### config.mk
export PLATFORM = asap7
export DESIGN_NAME = instr_fetch_unit
export DESIGN_NICKNAME = d
export VERILOG_FILES = /design/src/rtl/fetch_pkg.sv /design/src/rtl/fetch_stage_reg.sv /design/src/rtl/instr_fetch_unit.sv
export SDC_FILE = /design/constraint.sdc
export NUM_CORES = 1
export LEC_CHECK = 0
export ABC_AREA = 1
export BUFFER_PORTS_ARGS = -buffer_cell BUFx2_ASAP7_75t_R
export CORE_MARGIN = 1.5
export CORE_UTILIZATION = 40
export CORNER = TC
export DETAILED_ROUTE_END_ITERATION = 10
export REMOVE_ABC_BUFFERS = 1
export SETUP_SLACK_MARGIN = 50.0
export SLEW_MARGIN = 20
export SYNTH_ARGS = -nofsm -noshare
export SYNTH_HDL_FRONTEND = slang
export SYNTH_SLANG_ARGS = --single-unit
### constraint.sdc
# times in ps, capacitances in fF
create_clock -name clk -period 980 [get_ports clk]
set_clock_uncertainty 20 [all_clocks]
set_input_delay 98 -clock clk [delete_from_list [all_inputs] [get_ports clk]]
set_output_delay 98 -clock clk [all_outputs]
set_load 10 [all_outputs]
### src/rtl/fetch_pkg.sv
// Shared types and constants for the instruction fetch unit and its output stage.
package fetch_pkg;

  localparam int ADDR_W  = 32;
  localparam int INSTR_W = 32;

  localparam logic [ADDR_W-1:0]  PC_STEP            = 32'd4;
  localparam logic [ADDR_W-1:0]  DEFAULT_RESET_PC   = 32'h0000_0000;
  localparam logic [INSTR_W-1:0] DEFAULT_HALT_INSTR = 32'hFFFF_FFFF;

  typedef enum logic [0:0] {
    ST_RUN    = 1'b0,
    ST_HALTED = 1'b1
  } fetch_state_e;

  // Instructions are word aligned; the low two address bits are dropped.
  function automatic logic [ADDR_W-1:0] align_word(input logic [ADDR_W-1:0] addr);
    return {addr[ADDR_W-1:2], 2'b00};
  endfunction

  function automatic logic is_misaligned(input logic [ADDR_W-1:0] addr);
    return addr[1:0] != 2'b00;
  endfunction

endpackage

### src/rtl/fetch_stage_reg.sv
// Valid/ready output register holding a fetched instruction and the PC it came from.
module fetch_stage_reg
  import fetch_pkg::*;
(
  input  logic               clk,
  input  logic               rst,
  input  logic               i_load,
  input  logic               i_flush,
  input  logic               i_ready,
  input  logic [INSTR_W-1:0] i_instr,
  input  logic [ADDR_W-1:0]  i_pc,
  output logic               o_valid,
  output logic [INSTR_W-1:0] o_instr,
  output logic [ADDR_W-1:0]  o_pc
);

  logic               r_valid;
  logic [INSTR_W-1:0] r_instr;
  logic [ADDR_W-1:0]  r_pc;

  // NOTE: sequential state uses non-blocking assignments so every register
  // samples the pre-edge values, independent of block ordering.
  always_ff @(posedge clk or posedge rst) begin
    if (rst) begin
      r_valid <= 1'b0;
    end else if (i_flush) begin
      r_valid <= 1'b0;
    end else if (i_load) begin
      r_valid <= 1'b1;
    end else if (r_valid && i_ready) begin
      r_valid <= 1'b0;
    end
  end

  // NOTE: the data registers are reset too, because the cleared instruction and
  // PC are visible on the outputs straight after reset.
  always_ff @(posedge clk or posedge rst) begin
    if (rst) begin
      r_instr <= '0;
      r_pc    <= '0;
    end else if (i_load && !i_flush) begin
      r_instr <= i_instr;
      r_pc    <= i_pc;
    end
  end

  assign o_valid = r_valid;
  assign o_instr = r_instr;
  assign o_pc    = r_pc;

endmodule

### src/rtl/instr_fetch_unit.sv
// Instruction fetch: owns the PC, reads the combinational instruction memory and
// hands words to decode through a valid/ready stage, with redirect and halt support.
module instr_fetch_unit
  import fetch_pkg::*;
#(
  parameter logic [ADDR_W-1:0]  RESET_PC   = DEFAULT_RESET_PC,
  parameter logic [INSTR_W-1:0] HALT_INSTR = DEFAULT_HALT_INSTR
) (
  input  logic               clk,
  input  logic               rst,
  output logic [ADDR_W-1:0]  imem_addr,
  input  logic [INSTR_W-1:0] imem_data,
  input  logic               redirect_valid,
  input  logic [ADDR_W-1:0]  redirect_pc,
  output logic               if_valid,
  input  logic               if_ready,
  output logic [INSTR_W-1:0] if_instr,
  output logic [ADDR_W-1:0]  if_pc,
  output logic               halted,
  output logic               misalign_err,
  output logic [31:0]        fetch_count
);

  fetch_state_e      r_state;
  logic [ADDR_W-1:0] r_pc;
  logic              r_misalign_err;
  logic [31:0]       r_fetch_count;

  logic w_load;
  logic w_accept;
  logic w_is_halt;

  assign w_accept  = if_valid && if_ready;
  assign w_is_halt = (imem_data == HALT_INSTR);

  // A redirect wins over a load: the word at the old PC is on the wrong path.
  assign w_load = (r_state == ST_RUN) && (!if_valid || if_ready) && !redirect_valid;

  always_ff @(posedge clk or posedge rst) begin
    if (rst) begin
      r_pc    <= RESET_PC;
      r_state <= ST_RUN;
    end else if (redirect_valid) begin
      r_pc    <= align_word(redirect_pc);
      r_state <= ST_RUN;
    end else if (w_load) begin
      if (w_is_halt) begin
        r_state <= ST_HALTED;
      end else begin
        r_pc <= r_pc + PC_STEP;
      end
    end
  end

  always_ff @(posedge clk or posedge rst) begin
    if (rst) begin
      r_misalign_err <= 1'b0;
    end else if (redirect_valid && is_misaligned(redirect_pc)) begin
      r_misalign_err <= 1'b1;
    end
  end

  // Counts every handshake, including one that lands in a redirect cycle.
  always_ff @(posedge clk or posedge rst) begin
    if (rst) begin
      r_fetch_count <= '0;
    end else if (w_accept) begin
      r_fetch_count <= r_fetch_count + 32'd1;
    end
  end

  fetch_stage_reg u_stage (
    .clk     (clk),
    .rst     (rst),
    .i_load  (w_load),
    .i_flush (redirect_valid),
    .i_ready (if_ready),
    .i_instr (imem_data),
    .i_pc    (r_pc),
    .o_valid (if_valid),
    .o_instr (if_instr),
    .o_pc    (if_pc)
  );

  assign imem_addr    = r_pc;
  assign halted       = (r_state == ST_HALTED);
  assign misalign_err = r_misalign_err;
  assign fetch_count  = r_fetch_count;

endmodule

==> flow_metrics.tcl, run 1 <==
set metrics [dict create \
    status "complete, no violations" \
    final_common_cell "BUFx2" \
    final_nets 1224 \
    clkTransAtPathRegs_ps 14 \
    fin_setup_tns_ps 0 \
    fin_hold_ws_ps 14.8 \
    coreArea_um2 274 \
    cts_resized 0 \
    pre_cts_ws_ps 386 \
    setup_ws_ps 494 \
    drc 0 \
    ys_ff_latch 127 \
    ys_types 27 \
    hold_class "input port to register" \
    yosys.area_share.simple 0.301 \
    fmax_mhz 2060 \
    cp_data_arrival_time_ps 528 \
    path_class "register to register" \
    yosysWarnings 1 \
    first_global_vias 7409 \
    hpwl_um 1990 \
    root_buffer "BUFx4" \
    reg2regPathDepth 7 \
    hold_violations 0 \
    nFillCells 1605 \
    multi_input_area_um2 53.4 \
    cts_sinks 127 \
    gp_congestion 0.536 \
    clockPowerShare 0.306 \
    avgSynthCellArea_um2 0.131 \
    grt_pass1_wl_um 4000 \
    timing.rr.end "imem_addr[17]" \
    p_sw_frac 0.427 \
    ctsHoldBuffers 0 \
    fp.dieArea_um2 386 \
    relSlewSlack 0.304 \
    cp_data_required_time_ps 1023 \
    layout-drive-gt1-share 0.272 \
    antenna_left 0 \
    regArea_um2 48.1 \
    synthesis.area_um2 111 \
    dr.first_iter.drc_count 140 \
    rr_startpoint "u_stage.o_valid" \
    comb_power_share 0.376 \
    r2r_setup_slack_ps 494 \
    num_vias 8033 \
    grt_usage 0.0815 \
    slew_viol_final 0 \
    yosysSeqAreaShare 0.434 \
    synth_comb_area_leader "simple AND/OR/NAND/NOR gates" \
    io_pins 199 \
    syn_inst 850 \
    port_buffers 194 \
    clockBufferDepth 2 \
    irDropWorstVdd_uv 1580 \
    h-tree-depth 4 \
    clock_latency_ps 85 \
    power.density_mw_per_mm2 3850 \
    area_growth_pct 23.3 \
    n_antenna_cell 0 \
    via_per_inst 6.23 \
    p_leak_uw 0.0912 \
    power.internal_uw 302 \
    cts_tree "done" \
    layout_common_cells "196 x BUFx2, 155 x NOR2x1, 138 x INVx1" \
    gr-total-overflow 0 \
    cts_setup_buffers 0 \
    dr.pass1.iters 2 \
    rows 61 \
    rsz0062_at_grt "false" \
    die_w_um 19.7 \
    p_switching_uw 225 \
    synth-compound-area-share 0.125 \
    tightest_slew_ps 223 \
    crit_path_start "u_stage.o_valid" \
    drt-total-wl_um 2590 \
    fin_area_um2 137 \
    endpoint "imem_addr[17]" \
    finish.utilization 0.499 \
    die_h_um 19.7 \
    cts_buffers 17 \
    timing.final.crit_share 0.496 \
    critPathLaunchType "register" \
    placed_cell_area_um2 132 \
    finalSetupViolations 0 \
    cp_max_fo 93 \
    fin_crit_ps 486 \
    wl_per_cell_um 2.01 \
    end_kind "register" \
    synth_xor_area_frac 0.0549 \
    drv_cap 0 \
    p_seq_frac 0.318 \
    grt_max_degree 94 \
    start_util 0.405 \
    synthAdderAreaFrac 0 \
]
-- layout make-up --
type | count | area share
clock buffers | 24 | 0.0329
clock inverters | 7 | 0.00426
inverters | 143 | 0.0465
multi-input cells | 539 | 0.391
flip-flops and latches | 127 | 0.352
well taps | 122 | 0.0260
tie cells | 131 | 0.0419
repair buffers | 197 | 0.106
-- worst max-delay path, cell delays in order, from the launching register on --
cell and delay [ps]:
DFFASRHQNx1 70, NOR2x1 31, NOR2x2 65, NAND2x1 32, BUFx6f 54, OAI21x1 131
NOR2x1 35, NOR2x1 17
-- state kept, by name (all words and copies together) (netlist names) --
signal / count
imem_addr: 30
halted: 1
fetch_count: 32
misalign_err: 1
u_stage.o_valid: 1
u_stage.o_instr: 32
u_stage.o_pc: 30
-- how the worst min path moves through the flow --
stage	start	cells after the start	endpoint	slack (ps)
after floorplan	misalign_err	1	misalign_err	34
after global placement	misalign_err	1	misalign_err	37
after detailed placement	misalign_err	1	misalign_err	37
after CTS	redirect_pc[1]	3	misalign_err	12
after global routing	redirect_pc[1]	3	misalign_err	10
final	redirect_pc[1]	3	misalign_err	15
-- power groups by stage --
stage	Combinational (uW)	Sequential [uW]	Clock (uW)
2_1_floorplan	159	168	0
3_3_place_gp	199	170	0
3_5_place_dp	199	170	0
4_1_cts	200	167	164
5_1_grt	206	169	169
6_report	198	167	161
-- cell usage after synthesis (all sizes together) --
cell	count	area [um2]
NOR3	14	2.25
NAND2	88	7.76
AOI21	19	2.22
INV	143	6.31
OAI22	3	0.437
NAND3	3	0.481
TIEHI	1	0.0437
OA21	7	0.714
AO21	73	6.39
XOR2	38	6.09
OR2	12	1.05
OAI21	33	3.85
TIELO	1	0.0437
AND2	24	2.10
NOR2	158	14.0
DFFASRHQN	127	48.1
AND4	7	0.714
AOI211	1	0.175
AOI22	1	0.146
AND3	56	4.90
OR3	2	0.175
BUF	39	2.97
-- kinds of logic (layout without fill, tap and decap cells) --
family / Yosys count / after routing
flops: 127 / 127
compound gates: 137 / 137
buf+inv: 182 / 371
simple gates: 364 / 364
other cells: 2 / 131
xor+xnor: 38 / 38
-- routing by layer --
layer	vias to the layer above	wire length, um	global-route usage
M4	150	206	0.0322
M5	2	152	0.0293
M3	406	1200	0.157
M6	0	0	0
M1	3088	-	-
M7	-	0	0
M2	4387	1030	0.183
-- per-stage QoR --
stage          power (uW)  cells
2_1_floorplan         327    940
3_3_place_gp          369   1259
3_5_place_dp          369   1259
4_1_cts               531   1290
5_1_grt               544   1290
6_report              527   1290
No activity file was read; power rests on OpenSTA's default activity.
==> run 2: changes to the inputs <==
--- a/config.mk
+++ b/config.mk
@@ -11,6 +11,7 @@
 export CORE_UTILIZATION = 40
 export CORNER = TC
 export DETAILED_ROUTE_END_ITERATION = 10
+export PLACE_DENSITY = 0.66
 export REMOVE_ABC_BUFFERS = 1
 export SETUP_SLACK_MARGIN = 50.0
 export SLEW_MARGIN = 20
==> constraint.sdc (replaced) <==
# times in ps, capacitances in fF
create_clock -name clk -period 430 [get_ports clk]
set_clock_uncertainty 20 [all_clocks]
set_input_delay 43 -clock clk [delete_from_list [all_inputs] [get_ports clk]]
set_output_delay 43 -clock clk [all_outputs]
set_load 10 [all_outputs]
==> run 2 against run 1 <==
  * Critical path depth increased by 2
  * Die area did not move
  * Critical path type unchanged
  * Fmax grew 34%
  * Via count is 8.1% higher
  * Core utilization up 4.2 points
  * Largest power group unchanged
==> flow_metrics.tcl, run 2 (synthesis gave the netlist of run 1 again) <==
set metrics [dict create \
    cts_sinks 127 \
    drt-total-wl_um 2680 \
    cts_tree "done" \
    timing.final.crit_share 0.844 \
    io_pins 199 \
    cp_max_fo 6 \
    whs_path_depth 5 \
    reg2regPathDepth 9 \
    ctsHoldBuffers 136 \
    r2r_setup_slack_ps 67 \
    rr_startpoint "imem_addr[2]" \
    m2_length_um 1020 \
    clkTransAtPathRegs_ps 16 \
    cts_buffers 17 \
    p_leak_uw 0.101 \
    hold_start "redirect_pc[13]" \
    clock_latency_ps 85 \
    die_w_um 19.7 \
    antenna_left 0 \
    finalSetupViolations 0 \
    m4WireLength_um 253 \
    m3_length_um 1290 \
    final_nets 1366 \
    path_cells "NOR2x1 > NAND2x2 > NOR2x1 > NAND2x1 > INVx1 > OAI21x1 > OAI21x1 > BUFx2 > OAI21x1" \
    rsz0062_at_grt "false" \
    irDropWorstVdd_uv 5250 \
    grt_max_degree 94 \
    final_common_cell "BUFx2" \
    path_delay_family "simple AND/OR/NAND/NOR gates" \
    clockBufferDepth 2 \
    grt_pass1_wl_um 4200 \
    n_antenna_cell 0 \
    dp.cells 1264 \
    pre_cts_ws_ps 79.9 \
    end_kind "register" \
    hold_class "input port to register" \
    drc 0 \
    gr-total-overflow 0 \
    hold_violations 0 \
    h-tree-depth 4 \
    layout_common_cells "331 x BUFx2, 155 x NOR2x1, 138 x INVx1" \
    nFillCells 1551 \
    slew_viol_final 0 \
    fmax_mhz 2750 \
    start_util 0.405 \
    num_vias 8686 \
    rows 61 \
    cp_common_cell "OAI21x1" \
    layout-drive-gt1-share 0.352 \
    crit_path_start "imem_addr[2]" \
    tightest_slew_ps 196 \
    cp_data_required_time_ps 469 \
    timing.rr.end "imem_addr[14]" \
    cts_resized 0 \
    coreArea_um2 274 \
    cp_num_buf_inv 2 \
    fin_crit_ps 363 \
    critPathLaunchType "register" \
    drv_cap 0 \
    wl_per_cell_um 1.87 \
    fin_cells 1433 \
    die_h_um 19.7 \
    hold_end "imem_addr[13]" \
    cp_data_arrival_time_ps 402 \
    hpwl_um 1950 \
    first_global_vias 8346 \
    port_buffers 194 \
    dr.pass1.iters 4 \
    path_class "register to register" \
    setup_ws_ps 67.0 \
    status "complete, no violations" \
    area_growth_pct 33.5 \
    fp.dieArea_um2 386 \
    grt_usage 0.0842 \
    power.density_mw_per_mm2 8250 \
    via_per_inst 6.06 \
    worst_path_max_delay_cell "DFFASRHQNx1" \
    cts_setup_buffers 0 \
    relSlewSlack 0.388 \
    root_buffer "BUFx4" \
    dr.first_iter.drc_count 153 \
    gp_congestion 0.534 \
    cpPeakStageDelay_ps 78 \
]
run 2: worst max path at each step:
stage / cells past startpoint / slack (ps) / endpoint
after floorplan: 7 / -413 / imem_addr[19]
after global placement: 8 / 83 / imem_addr[17]
after detailed placement: 8 / 80 / imem_addr[10]
after CTS: 9 / 69 / imem_addr[14]
after global routing: 9 / 56 / imem_addr[14]
final: 9 / 67 / imem_addr[14]
run 2: metal layers:
metal,share of wire,vias up,track usage
M1,-,3373,-
M2,0.38,4681,0.187
M3,0.48,500,0.168
M4,0.094,132,0.0314
M5,0.045,0,0.0254
M6,0,0,0
M7,0,-,0
run 2: stage by stage:
stage	total power (uW)	setup TNS, ps	instance area (um2)	hold slack (ps)	util
6_report	1220	0	148	3.91	0.541
3_5_place_dp	841	0	132	40.7	0.483
3_3_place_gp	839	0	132	35.9	0.483
2_1_floorplan	745	-19557	114	19.9	-
5_1_grt	1260	0	148	1.36	0.541
4_1_cts	1230	0	148	0.664	0.541
run 2: area by class of cell:
class	instances	area (um2)	share of cell area
clock buffers	18	3.54	0.0239
well taps	122	3.56	0.0240
tie cells	131	5.73	0.0387
inverters	143	6.36	0.0429
clock inverters	14	2.38	0.0160
flip-flops and latches	127	48.1	0.325
multi-input cells	539	53.4	0.361
repair buffers	339	25.0	0.169
run 2: where the power goes:
group	leakage (uW)	switching [uW]	total, uW	internal, uW
clock network	0.00721	176	368	192
logic	0.0722	329	474	144
registers	0.0220	41.6	381	339
total	0.101	547	1220	676
run 2: worst register-to-register path: stages, from the launching register on:
cell and delay, ps:
DFFASRHQNx1 78, NOR2x1 40, NAND2x2 38, NOR2x1 29, NAND2x1 38, INVx1 23, OAI21x1 20, OAI21x1 16
BUFx2 26, OAI21x1 11
==> run 3: changes to the inputs <==
--- a/config.mk
+++ b/config.mk
@@ -11,7 +11,6 @@
 export CORE_UTILIZATION = 40
 export CORNER = TC
 export DETAILED_ROUTE_END_ITERATION = 10
-export PLACE_DENSITY = 0.66
 export REMOVE_ABC_BUFFERS = 1
 export SETUP_SLACK_MARGIN = 50.0
 export SLEW_MARGIN = 20
==> constraint.sdc (replaced) <==
# times in ps, capacitances in fF
create_clock -name clk -period 367 [get_ports clk]
set_clock_uncertainty 20 [all_clocks]
set_input_delay 36.7 -clock clk [delete_from_list [all_inputs] [get_ports clk]]
set_output_delay 36.7 -clock clk [all_outputs]
set_load 10 [all_outputs]
==> run 3 against run 2 <==
  * Global-route usage grew 0.15 points
  * Largest power group unchanged
  * Fmax grew 18%
  * Core utilization grew 1.9 points
  * Hold slack lost 0.28 ps
  * Combinational power grew 26%
  * Clock power grew 12%
  * First-iteration DRC count grew 20%
  * Cell count grew 4.9%
  * Critical endpoint is now imem_addr[28]
  * Design area grew 3.5%
  * Non-clock buffer count grew 70
  * Clock-buffer cell count grew 3
==> flow_metrics.tcl, run 3 (synthesis gave the netlist of run 1 again) <==
set metrics [dict create \
    root_buffer "BUFx4" \
    relSlewSlack 0.390 \
    cp_num_buf_inv 0 \
    clkTransAtPathRegs_ps 14 \
    setup_ws_ps 60.3 \
    critPathLaunchType "register" \
    layout-drive-gt1-share 0.390 \
    clockBufferDepth 2 \
    multi_input_area_um2 53.9 \
    final_nets 1436 \
    cp_max_fo 5 \
    pre_cts_ws_ps 30.2 \
    finish.utilization 0.560 \
    timing.final.crit_share 0.836 \
    nFillCells 1531 \
    path_class "register to register" \
    hold_violations 0 \
    drc 0 \
    rsz0062_at_grt "false" \
    end_kind "register" \
    cp_common_cell "NOR2x1" \
    cp_data_arrival_time_ps 349 \
    via_per_inst 5.94 \
    hpwl_um 2000 \
    area_growth_pct 38.3 \
    final_common_cell "BUFx2" \
    start_util 0.405 \
    wl_per_cell_um 1.82 \
    power.density_mw_per_mm2 9450 \
    fmax_mhz 3260 \
    h-tree-depth 4 \
    die_h_um 19.7 \
    coreArea_um2 274 \
    n_antenna_cell 0 \
    p_leak_uw 0.108 \
    fin_crit_ps 307 \
    rows 61 \
    gr-total-overflow 0 \
    worst_path_max_delay_cell "DFFASRHQNx1" \
    grt_pass1_wl_um 4260 \
    grt_usage 0.0857 \
    irDropWorstVdd_uv 4980 \
    tightest_slew_ps 195 \
    status "complete, no violations" \
    path_delay_family "simple AND/OR/NAND/NOR gates" \
    hold_class "input port to register" \
    cts_tree "done" \
    cts_sinks 127 \
    num_vias 8934 \
    gp_congestion 0.545 \
    dr.pass1.iters 3 \
    antenna_left 0 \
    finalSetupViolations 0 \
    regArea_um2 48.1 \
    io_pins 199 \
    fp.dieArea_um2 386 \
    grt_max_degree 69 \
    cts_buffers 17 \
    path_cells "NOR2x1 > NAND2x1 > NOR2x1 > AND2x2 > AOI21x1 > NOR3x1 > NOR2x1" \
    cpPeakStageDelay_ps 78 \
    cp_data_required_time_ps 409 \
    die_w_um 19.7 \
    drv_cap 0 \
    first_global_vias 8374 \
    port_buffers 194 \
    slew_viol_final 0 \
    dr.first_iter.drc_count 184 \
    drt-total-wl_um 2740 \
    clock_latency_ps 85 \
    layout_common_cells "369 x BUFx2, 152 x NOR2x1, 137 x INVx1" \
]
-- run 3: cell type report --
cell class,count,area share
multi-input cells,539,0.351
clock buffers,21,0.0254
inverters,143,0.0415
repair buffers,409,0.201
flip-flops and latches,127,0.314
tie cells,131,0.0374
clock inverters,11,0.00656
well taps,122,0.0232
-- run 3: worst paths after layout --
check                            startpoint  slack (ps)          endpoint  depth (start not counted)
setup / recovery              imem_addr[18]          60     imem_addr[28]                          7
hold / removal              redirect_pc[18]           4     imem_addr[18]                          6
setup reg to reg              imem_addr[18]          60     imem_addr[28]                          7
hold reg to reg            u_stage.o_pc[27]          49  u_stage.o_pc[27]                          2
max in group asynchronous               rst         224     imem_addr[13]                          6
min in group asynchronous               rst          18  u_stage.o_pc[12]                          6
-- run 3: worst min-delay path, cell delays in order --
cell and delay (ps):
BUFx2 15, BUFx2 17, BUFx2 17, AND2x2 18
AOI21x1 9, OAI21x1 9
-- run 3: routing by layer --
layer	GRT usage	routed length (um)	share of wire	vias to the layer above
M7	0	0	0	-
M6	0	0	0	0
M4	0.0300	240	0.088	141
M3	0.173	1340	0.49	487
M1	-	-	-	3512
M5	0.0257	129	0.047	0
M2	0.190	1030	0.37	4794
-- run 3: power by group --
part / switching (uW) / internal [uW] / total (uW)
Combinational: 403 / 193 / 596
Clock: 183 / 231 / 414
Sequential: 41.5 / 398 / 439
-- run 3: through the flow --
stage                     setup TNS (ps)  cells  hold slack (ps)  power [uW]  cell area [um2]
after floorplan                   -29338    940             13.6         873              114
after global placement                 0   1269             35.9         989              133
after detailed placement               0   1269             35.7         990              133
after CTS                              0   1470            0.138        1440              150
after global routing                   0   1503            0.174        1500              153
final                                  0   1503             3.63        1450              153
-- run 3: repair_timing --
| action | CTS | global route |
|---|---|---|
| pin swaps | 0 | 1 |
| setup endpoints to repair | 68 | 54 |
| hold buffers | 164 | 9 |
| setup buffers | 5 | 24 |
| resized for setup | 4 | 10 |
| hold endpoints to repair | 112 | 9 |
